===== src/rtl/clk_div_multi.sv =====
// Multi-channel programmable clock divider.
// Each channel produces a square wave with period 2*(H+1) clk cycles plus a
// one-cycle tick on every rising edge. Half-period changes on a running
// channel are held pending and take effect at the next output toggle, so no
// half-cycle is ever truncated or stretched.
module clk_div_multi #(
    parameter int unsigned      CNT_W    = 26,
    parameter int unsigned      NCH      = 4,
    parameter logic [CNT_W-1:0] DEF_HALF = CNT_W'(24_999_999),
    parameter int unsigned      CH_W     = 2
) (
    input  logic             clk,
    input  logic             clr_n,
    input  logic [NCH-1:0]   en,
    input  logic             cfg_valid,
    output logic             cfg_ready,
    input  logic [CH_W-1:0]  cfg_ch,
    input  logic [CNT_W-1:0] cfg_half,
    output logic [NCH-1:0]   clk_out,
    output logic [NCH-1:0]   tick
);

    logic [CNT_W-1:0] cnt_q    [NCH];
    logic [CNT_W-1:0] cnt_d    [NCH];
    logic [CNT_W-1:0] act_q    [NCH];
    logic [CNT_W-1:0] act_d    [NCH];
    logic [CNT_W-1:0] pend_h_q [NCH];
    logic [CNT_W-1:0] pend_h_d [NCH];
    logic [NCH-1:0]   pend_q, pend_d;
    logic [NCH-1:0]   out_q, out_d;
    logic [NCH-1:0]   tick_q, tick_d;
    logic [NCH-1:0]   wr;

    // Config handshake decode; out-of-range channels always read as ready
    // and match no channel, so their writes are dropped.
    always_comb begin
        cfg_ready = 1'b1;
        wr        = '0;
        for (int i = 0; i < NCH; i++) begin
            if (cfg_ch == CH_W'(i)) begin
                cfg_ready = ~pend_q[i];
                wr[i]     = cfg_valid & ~pend_q[i];
            end
        end
    end

    // Per-channel next state: count, toggle, and apply pending half-periods.
    always_comb begin
        cnt_d    = cnt_q;
        act_d    = act_q;
        pend_h_d = pend_h_q;
        pend_d   = pend_q;
        out_d    = out_q;
        tick_d   = '0;
        for (int i = 0; i < NCH; i++) begin
            if (!en[i]) begin
                cnt_d[i] = '0;
                out_d[i] = 1'b0;
                if (pend_q[i]) begin
                    act_d[i]  = pend_h_q[i];
                    pend_d[i] = 1'b0;
                end
                // A write is only accepted with pend clear, so it cannot
                // collide with the pending apply above.
                if (wr[i]) begin
                    act_d[i] = cfg_half;
                end
            end else begin
                if (cnt_q[i] == act_q[i]) begin
                    cnt_d[i]  = '0;
                    out_d[i]  = ~out_q[i];
                    tick_d[i] = ~out_q[i];
                    if (pend_q[i]) begin
                        act_d[i]  = pend_h_q[i];
                        pend_d[i] = 1'b0;
                    end
                end else begin
                    cnt_d[i] = cnt_q[i] + 1'b1;
                end
                // A write landing on a toggle edge is deferred to the next one.
                if (wr[i]) begin
                    pend_h_d[i] = cfg_half;
                    pend_d[i]   = 1'b1;
                end
            end
        end
    end

    // State registers with asynchronous clear.
    always_ff @(posedge clk or negedge clr_n) begin
        if (!clr_n) begin
            cnt_q    <= '{default: '0};
            act_q    <= '{default: DEF_HALF};
            pend_h_q <= '{default: '0};
            pend_q   <= '0;
            out_q    <= '0;
            tick_q   <= '0;
        end else begin
            cnt_q    <= cnt_d;
            act_q    <= act_d;
            pend_h_q <= pend_h_d;
            pend_q   <= pend_d;
            out_q    <= out_d;
            tick_q   <= tick_d;
        end
    end

    assign clk_out = out_q;
    assign tick    = tick_q;

endmodule


===== config.mk =====
export PLATFORM = asap7
export DESIGN_NAME = clk_div_multi
export DESIGN_NICKNAME = d
export VERILOG_FILES = /design/src/rtl/clk_div_multi.sv
export SDC_FILE = /design/constraint.sdc
export NUM_CORES = 1
export LEC_CHECK = 0
export BUFFER_PORTS_ARGS = -buffer_cell BUFx3_ASAP7_75t_R
export CAP_MARGIN = 15
export CORE_MARGIN = 0.5
export CORE_UTILIZATION = 41
export CORNER = TC
export DETAILED_ROUTE_END_ITERATION = 8
export GPL_TIMING_DRIVEN = 0
export PLACE_DENSITY = 0.68
export SETUP_SLACK_MARGIN = 30.0
export SYNTH_ARGS = -nofsm -noshare
export SYNTH_HDL_FRONTEND = slang
export SYNTH_SLANG_ARGS = --single-unit
export TNS_END_PERCENT = 10

===== constraint.sdc =====
# times in ps, capacitances in fF
create_clock -name clk -period 640 [get_ports clk]
set_input_delay 64 -clock clk [delete_from_list [all_inputs] [get_ports clk]]
set_output_delay 64 -clock clk [all_outputs]
set_load 5 [all_outputs]

==> results of run 1 <==
-- critical path: stages (launching register included) --
cell and delay (ps):
DFFASRHQNx1 73, INVx1 23, BUFx2 33, BUFx2 38, OA211x2 35, NOR2x1 14
BUFx3 26
-- worst max path at each step --
stage | endpoint | cells after the start | slack (ps)
floorplan | cnt_q[101] | 7 | 307
global placement | act_q[64] | 1 | -71
detailed placement | cnt_q[49] | 6 | 288
CTS | cfg_ready | 6 | 244
global route | cfg_ready | 6 | 233
finish | cfg_ready | 6 | 242
-- state kept, by name, summed over array words and instances (netlist names) --
register	count
cnt_q	104
clk_out	4
pend_q	4
tick	4
pend_h_q	104
act_q	104
-- routing by layer --
layer | vias to the layer above | GRT usage | share of wire
M1 | 6183 | - | -
M2 | 9925 | 0.2491 | 0.37
M3 | 1103 | 0.1931 | 0.50
M4 | 62 | 0.01864 | 0.12
M5 | 0 | 0.009980 | 0.013
M6 | 0 | 0 | 0
M7 | - | 0 | 0
-- power breakdown --
part	internal, mW	total (mW)	switching (mW)
Combinational	0.229	0.407	0.178
Clock	0.229	0.441	0.212
Sequential	0.597	0.683	0.0853
Total	1.06	1.53	0.475
-- kinds of logic after synthesis --
family / Yosys count
XOR/XNOR: 149
flip-flops: 324
other: 1
AO/OA/AOI/OAI: 372
buffers and inverters: 337
AND/OR/NAND/NOR: 439
-- per-stage QoR --
| step | TNS (ps) | utilization | instance area (µm²) | power, mW |
|---|---|---|---|---|
| after detailed placement | 0 | 0.4554 | 270.7 | 1.095 |
| after floorplan | 0 | - | 260.3 | 1.021 |
| after global placement | -2583 | 0.4530 | 269.3 | 1.090 |
| after CTS | 0 | 0.4687 | 278.6 | 1.533 |
| after global routing | 0 | 0.4687 | 278.6 | 1.579 |
| final | 0 | 0.4687 | 278.6 | 1.531 |
-- area by class of cell --
class	instances	area [µm²]
Fill cell	2836	315.8
Sequential cell	324	122.8
Tie cell	324	14.17
Buffer	107	8.150
Multi-Input combinational cell	960	105.1
Clock buffer	26	6.823
Inverter	230	10.06
Timing Repair Buffer	49	5.395
Clock inverter	7	0.8165
Tap cell	180	5.249
-- cells in the final DEF, fill, tap and decap left out, types with 2 or more instances in the layout --
master / n
OR2x2: 28
BUFx8: 3
OA211x2: 3
BUFx10: 6
BUFx6f: 4
AO32x1: 208
XNOR2x2: 103
OR3x1: 38
AND2x2: 18
XOR2x2: 45
NOR2x1: 105
OAI22x1: 3
OR5x1: 14
BUFx3: 42
AOI21x1: 2
NOR3x1: 4
INVx3: 5
OAI21x1: 33
INVx1: 230
AND4x1: 81
AO21x1: 116
OA21x2: 3
OR4x1: 43
AO22x1: 2
BUFx16f: 16
DFFASRHQNx1: 324
TIEHIx1: 324
BUFx24: 3
NAND2x1: 58
AND3x1: 47
BUFx2: 107
==> results.toml, run 1 <==
[clocking]
hold_buffers = 4
clk_pin_slew_ps = 20
clock_latency_ps = 89
h-tree-depth = 1
postCtsResizedCells = 0
clock_path_buffers = 3
root_buffer = "BUFx8"
numCtsBuffers = 19
cts_tree = "done"
cts.sinks = 324
cts_setup_buffers = 0

[global_routing]
grt_max_degree = 88
grt_pass1_vias = 15400
gr-usage-all-layers = 0.09600
grt_pass1_wl_um = 8146
overflow = 0

[setup_path]
ff2ff_path_depth = 6
path_max_fanout = 10
arrival_ps = 334
end_kind = "primary output"
worst_r2r_startpoint = "cnt_q[26]"
worstPathRequired_ps = 576
r2r_end = "cnt_q[49]"
cp-startpoint = "pend_q[0]"
crit_path_start_kind = "register"
ff2ff_setup_slack_ps = 285
crit_type = "reg2out"

[logic_synthesis]
synth-compound-area-share = 0.1631
ys_warn_count = 1
synthArstFlopShare = 1.000
ys.flop_type = "DFFASRHQNx1"
yosysTopAreaCellShare = 0.4988
synthSimpleGateAreaFrac = 0.1668
synth.distinct_cells = 33
avgSynthCellArea_um2 = 0.1518
synth_most_common_cell = "DFFASRHQNx1"
syn_inst = 1622
ys_ff_latch = 324
synthTopCellsByCount = "324 x DFFASRHQNx1, 230 x INVx1, 208 x AO32x1"
synth_comb_area_leader = "simple AND/OR/NAND/NOR gates"
yosysSeqAreaShare = 0.4988
synthAdderAreaFrac = 0
synth_xor_area_frac = 0.09712
synth_area_um2 = 246.2
synth_top_area_cell = "DFFASRHQNx1"
synth.area.top_cells = "DFFASRHQNx1 50%, AO32x1 9.9%, XNOR2x2 6.7%"

[power]
vdd_drop_max_mv = 2.519
power_density_nw_per_um2 = 5495
power.leakage_nw = 176.5

[timing]
timing.slew.headroom = 0.3505
rsz0062_at_grt = "false"
finalClockSkew_ps = 8.187
slew_viol_final = 0
period_needed_ps = 397.6
whs_ps = 4.843
setup_viol = 0
fmax_mhz = 2515
worst_pin_slew_ps = 207.8
setup_slack_ps = 242.4
fin_crit_sh = 0.6212
hold_viol = 0

[floorplan]
die_width_um = 25.51
start_util = 0.4142
io_pins = 44
row_count = 90
core_area_um2 = 594.4
fp.dieH_um = 25.51
dieArea_um2 = 650.5

[route]
wl_m3_um = 2611
antenna_left = 0
vias_per_cell = 7.826
wl_m4_um = 640
drtIter0Drc = 554
drtPass1Iterations = 4
wl_per_cell_um = 2.375
drc_errors = 0
wirelength_m2_um = 1919
routed_wl_um = 5242
num_vias = 17270

[placed_design]
place_worst_setup_slack_ps = 287.7
dpl.cell_count = 2170
dp_hpwl_um = 3749
io_buffers = 42
gp_congestion = 0.5708

[run_status]
status = "finished clean"

[flow_run]
drv_cap = 0

[cells_and_area]
area_delta_synth_final_pct = 13.16
drive_above_1_share = 0.1924
fin_cells = 2207
fin_nets = 2050
insertedDiodeCount = 0

[hold_path]
hold_class = "in2reg"
whs_path_depth = 2
holdPathEnd = "pend_h_q[99]"
min_from = "cfg_half[21]"
Power figures use the tool's default switching activity.
==> run 2: changes to the inputs <==
- clock period: 640 -> 380 ps (I/O delays scaled with it)
==> run 2 against run 1 <==
Final cell count increased by 3.4%. Critical endpoint is now cnt_q[50]. Critical path type is now reg2reg. Critical path depth unchanged. Register-to-register slack got worse by 260 ps. Non-clock buffer count increased by 75. Clock skew increased by 1.3 ps. Highest routed layer unchanged. Via count increased by 3.5%. Worst setup slack got worse by 210 ps.
==> results.toml, run 2 (synthesis results as in run 1) <==
[run_status]
status = "finished clean"

[timing]
whs_ps = 3.955
fin_crit_sh = 0.9257
worst_pin_slew_ps = 216.4
hold_viol = 0
finalClockSkew_ps = 9.515
timing.slew.headroom = 0.3237
setup_viol = 0
period_needed_ps = 351.8
setup_slack_ps = 28.24
fmax_mhz = 2843
finalSetupTns_ps = 0
rsz0062_at_grt = "true"
slew_viol_final = 0

[placed_design]
gp_congestion = 0.5708
io_buffers = 42
dp_hpwl_um = 3749
place_worst_setup_slack_ps = 27.69

[route]
drtPass1Iterations = 4
vias_per_cell = 7.831
drtIter0Drc = 610
drc_errors = 0
antenna_left = 0
routed_wl_um = 5581
wl_per_cell_um = 2.446
num_vias = 17870

[global_routing]
grt_max_degree = 88
grt_pass1_wl_um = 8538
overflow = 0
busiest_layer = "M2"
gr-usage-all-layers = 0.1020
grtUsagem3 = 0.2027
grt_pass1_vias = 15870
use_m4 = 0.02497
grt_use_m2 = 0.2636

[hold_path]
min_from = "cfg_half[0]"
hold_class = "in2reg"
holdPathEnd = "pend_h_q[52]"
whs_path_depth = 3

[cells_and_area]
mostFrequentLayoutCells = "324 x DFFASRHQNx1, 324 x TIEHIx1, 230 x INVx1"
insertedDiodeCount = 0
area_delta_synth_final_pct = 15.47
drive_above_1_share = 0.2212
top_regs = "act_q x104, cnt_q x104, pend_h_q x104"
fin_nets = 2125
final_util = 0.4783
num-fill-cells = 2846

[floorplan]
core_area_um2 = 594.4
die_width_um = 25.51
start_util = 0.4142
fp.dieH_um = 25.51
row_count = 90
dieArea_um2 = 650.5
io_pins = 44

[setup_path]
crit_family = "simple AND/OR/NAND/NOR gates"
arrival_ps = 420
critical_path_buf_inv_count = 1
worst_r2r_startpoint = "cnt_q[27]"
ff2ff_setup_slack_ps = 28
crit_chain = "OR5x1 -> OR3x1 -> BUFx2 -> OR4x1 -> NAND2x1 -> AND4x1"
path_max_fanout = 10
r2r_end = "cnt_q[50]"
ff2ff_path_depth = 6
end_kind = "register"
crit_type = "reg2reg"
slowest_delay_ps = 80
worstPathRequired_ps = 448
crit_slowest_cell = "DFFASRHQNx1"
crit_path_start_kind = "register"

[clocking]
clk_pin_slew_ps = 17
root_buffer = "BUFx8"
cts.sinks = 324
clock_latency_ps = 90
h-tree-depth = 1
clock_path_buffers = 3
numCtsBuffers = 19
cts_tree = "done"

[power]
power_density_nw_per_um2 = 9139
power.leakage_nw = 182.4
vdd_drop_max_mv = 4.271

[flow_run]
drv_cap = 0
## run 2: tightest hold or removal path, stage by stage
cell and delay [ps]:
BUFx2 15, BUFx3 24, AO21x1 25
## run 2: stage by stage
stage	std cells	total power [mW]	cell area (µm²)
global placement	2167	1.835	269.3
global route	2282	2.677	284.3
detailed placement	2170	1.843	270.7
finish	2282	2.598	284.3
floorplan	1945	1.719	260.3
CTS	2278	2.598	284.0
## run 2: worst max path at each step
stage	startpoint	slack [ps]	depth (start not counted)	to
final	cnt_q[27]	28	6	cnt_q[50]
after global routing	cnt_q[27]	22	6	cnt_q[49]
after CTS	pend_q[0]	29	6	cfg_ready
after detailed placement	cnt_q[26]	28	6	cnt_q[49]
after global placement	clr_n	-305	1	act_q[64]
after floorplan	cnt_q[78]	47	7	cnt_q[101]
## run 2: routing by layer
metal / share of wire / wire, µm
M3: 0.49 / 2736
M5: 0.013 / 71
M6: 0 / 0
M2: 0.36 / 1987
M4: 0.14 / 785
M7: 0 / 0
## run 2: what timing repair did
action	in CTS	in global routing
pin swaps	1	0
setup buffers	4	0
hold buffers	71	4
gates cloned	0	0
endpoints found under the setup margin	4	19
hold endpoints to repair	220	4
## run 2: report_power, final
| part | internal (mW) | total, mW | switching, mW |
|---|---|---|---|
| registers | 1.01 | 1.15 | 0.143 |
| clock network | 0.385 | 0.745 | 0.359 |
| logic | 0.397 | 0.704 | 0.308 |
## run 2: cell type report
cell class | instances | area (µm²) | area share
Buffer | 107 | 8.194 | 0.02882
Multi-Input combinational cell | 960 | 105.1 | 0.3698
Tie cell | 324 | 14.17 | 0.04985
Clock buffer | 26 | 6.823 | 0.02400
Timing Repair Buffer | 124 | 11.02 | 0.03877
Sequential cell | 324 | 122.8 | 0.4320
Clock inverter | 7 | 0.8165 | 0.002872
Tap cell | 180 | 5.249 | 0.01846
Inverter | 230 | 10.06 | 0.03539
==> run 3: changes to the inputs <==
- BUFFER_PORTS_ARGS: -buffer_cell BUFx3_ASAP7_75t_R -> unset
- DONT_BUFFER_PORTS: unset -> 1
- PLACE_DENSITY: 0.68 -> 0.67
==> run 3 against run 2 <==
Die area unchanged. Final area fell by 1.0%. Sequential power about the same. Count of clock-buffer cells in the layout up 1. Final cell count shrank 0.88%. Sequential share of layout area increased by 0.44 points. Non-clock buffer count fell by 20. Critical endpoint unchanged. Largest power group unchanged.
==> results.toml, run 3 (synthesis results as in run 1) <==
[cells_and_area]
mostFrequentLayoutCells = "324 x DFFASRHQNx1, 324 x TIEHIx1, 230 x INVx1"
insertedDiodeCount = 0
fin_nets = 2105
top_regs = "act_q x104, cnt_q x104, pend_h_q x104"
drive_above_1_share = 0.2137
num-fill-cells = 2920
area_delta_synth_final_pct = 14.31
multi_input_area_um2 = 105.1
seqCellArea_um2 = 122.8

[power]
netSwitchingPower_mw = 0.8070
power_density_nw_per_um2 = 9234
seq_power_share = 0.442
p_clk_frac = 0.285
power_frac_comb = 0.273
p_total_mw = 2.599
vdd_drop_max_mv = 3.597
power.leakage_nw = 177.8
internal-power_mw = 1.792
swShare = 0.3105

[run_status]
status = "finished clean"

[hold_path]
holdPathEnd = "pend_h_q[1]"
whs_path_depth = 3
hold_class = "in2reg"
min_from = "en[3]"

[global_routing]
grt_pass1_vias = 15450
overflow = 0
grt_pass1_wl_um = 8284
grt_max_degree = 325
gr-usage-all-layers = 0.09804

[timing]
hold_viol = 0
fin_crit_sh = 0.9285
worst_pin_slew_ps = 213.8
rsz0062_at_grt = "true"
timing.slew.headroom = 0.3319
finalSetupTns_ps = 0
finalClockSkew_ps = 10.87
slew_viol_final = 0
setup_viol = 0
period_needed_ps = 352.8
fmax_mhz = 2834
whs_ps = 2.167

[setup_path]
ff2ff_setup_slack_ps = 27
r2r_end = "cnt_q[50]"
crit_type = "reg2reg"
worstPathRequired_ps = 448
ff2ff_path_depth = 6
end_kind = "register"
arrival_ps = 421
crit_path_start_kind = "register"
worst_r2r_startpoint = "cnt_q[26]"
path_max_fanout = 10

[clocking]
clock_path_buffers = 3
clk_pin_slew_ps = 21
numCtsBuffers = 19
h-tree-depth = 1
clock_latency_ps = 92
cts.sinks = 324
root_buffer = "BUFx8"
cts_tree = "done"

[route]
drtPass1Iterations = 4
antenna_left = 0
wl_per_cell_um = 2.402
wl_m4_um = 627
wl_m3_um = 2731
drc_errors = 0
vias_per_cell = 7.775
wirelength_m2_um = 1998
num_vias = 17590
drtIter0Drc = 618
routed_wl_um = 5433

[floorplan]
start_util = 0.4142
core_area_um2 = 594.4
row_count = 90
die_width_um = 25.51
dieArea_um2 = 650.5
fp.dieH_um = 25.51
io_pins = 44

[flow_run]
drv_cap = 0

[placed_design]
io_buffers = 0
gp_congestion = 0.5638
dp_hpwl_um = 3678
==> run 3: changes by cell type in the layout (fill, tap and decap cells not counted), sizes merged <==
cell,delta
BUF,-19
CKINVDC,-1
==> run 3: layer usage <==
layer  up-vias  part of all wire  global-route usage
M3        1154              0.50              0.1974
M5           0             0.014             0.01066
M4          54              0.12             0.01738
M6           0                 0                   0
M2       10090              0.37              0.2554
M7           -                 0                   0
M1        6293                 -                   -
==> run 3: how the worst max path moves through the flow <==
| stage | from | to | slack, ps | cells after the start |
|---|---|---|---|---|
| global route | cnt_q[26] | cnt_q[41] | 21 | 6 |
| global placement | cnt_q[78] | cnt_q[101] | 28 | 7 |
| detailed placement | cnt_q[78] | cnt_q[101] | 27 | 7 |
| CTS | pend_q[0] | cfg_ready | 26 | 5 |
| finish | cnt_q[26] | cnt_q[50] | 27 | 6 |
| floorplan | cnt_q[78] | cnt_q[101] | 47 | 7 |
==> run 3: final cells by class <==
class	count	share of cell area
buffer	107	0.02906
clock buffer	27	0.02445
clock inverter	6	0.001813
inverter	230	0.03574
multi-input combinational	960	0.3735
sequential	324	0.4364
tap	180	0.01865
tie	324	0.05035
timing repair buffer	104	0.02999
==> run 3: what timing repair did <==
action	in CTS	in global routing
hold endpoints to repair	534	86
hold buffers	93	7
pin swaps	1	0
gates resized for setup	0	2
endpoints found under the setup margin	3	5
setup buffers	2	0
==> run 3: worst max-delay path, stage by stage (launching register included) <==
cell	delay, ps
DFFASRHQNx1	81
OR5x1	66
OR3x1	47
BUFx2	40
OR4x1	47
NAND2x1	13
AND4x1	32
==> run 3: power by group through the flow <==
| stage | Combinational (mW) | Sequential (mW) | Clock, mW |
|---|---|---|---|
| floorplan | 0.575 | 1.14 | 0 |
| global placement | 0.621 | 1.17 | 0 |
| detailed placement | 0.626 | 1.17 | 0 |
| CTS | 0.677 | 1.15 | 0.746 |
| global route | 0.743 | 1.16 | 0.775 |
| finish | 0.710 | 1.15 | 0.740 |
==> run 3: through the flow <==
stage               cell area (µm²)    util  setup WS [ps]  cells
floorplan                     260.3       -          46.82   1945
global placement              265.6  0.4468          28.04   2125
detailed placement            265.6  0.4468          27.09   2125
CTS                           279.9  0.4709          26.17   2253
global route                  281.5  0.4735          21.19   2262
finish                        281.5  0.4735          27.18   2262
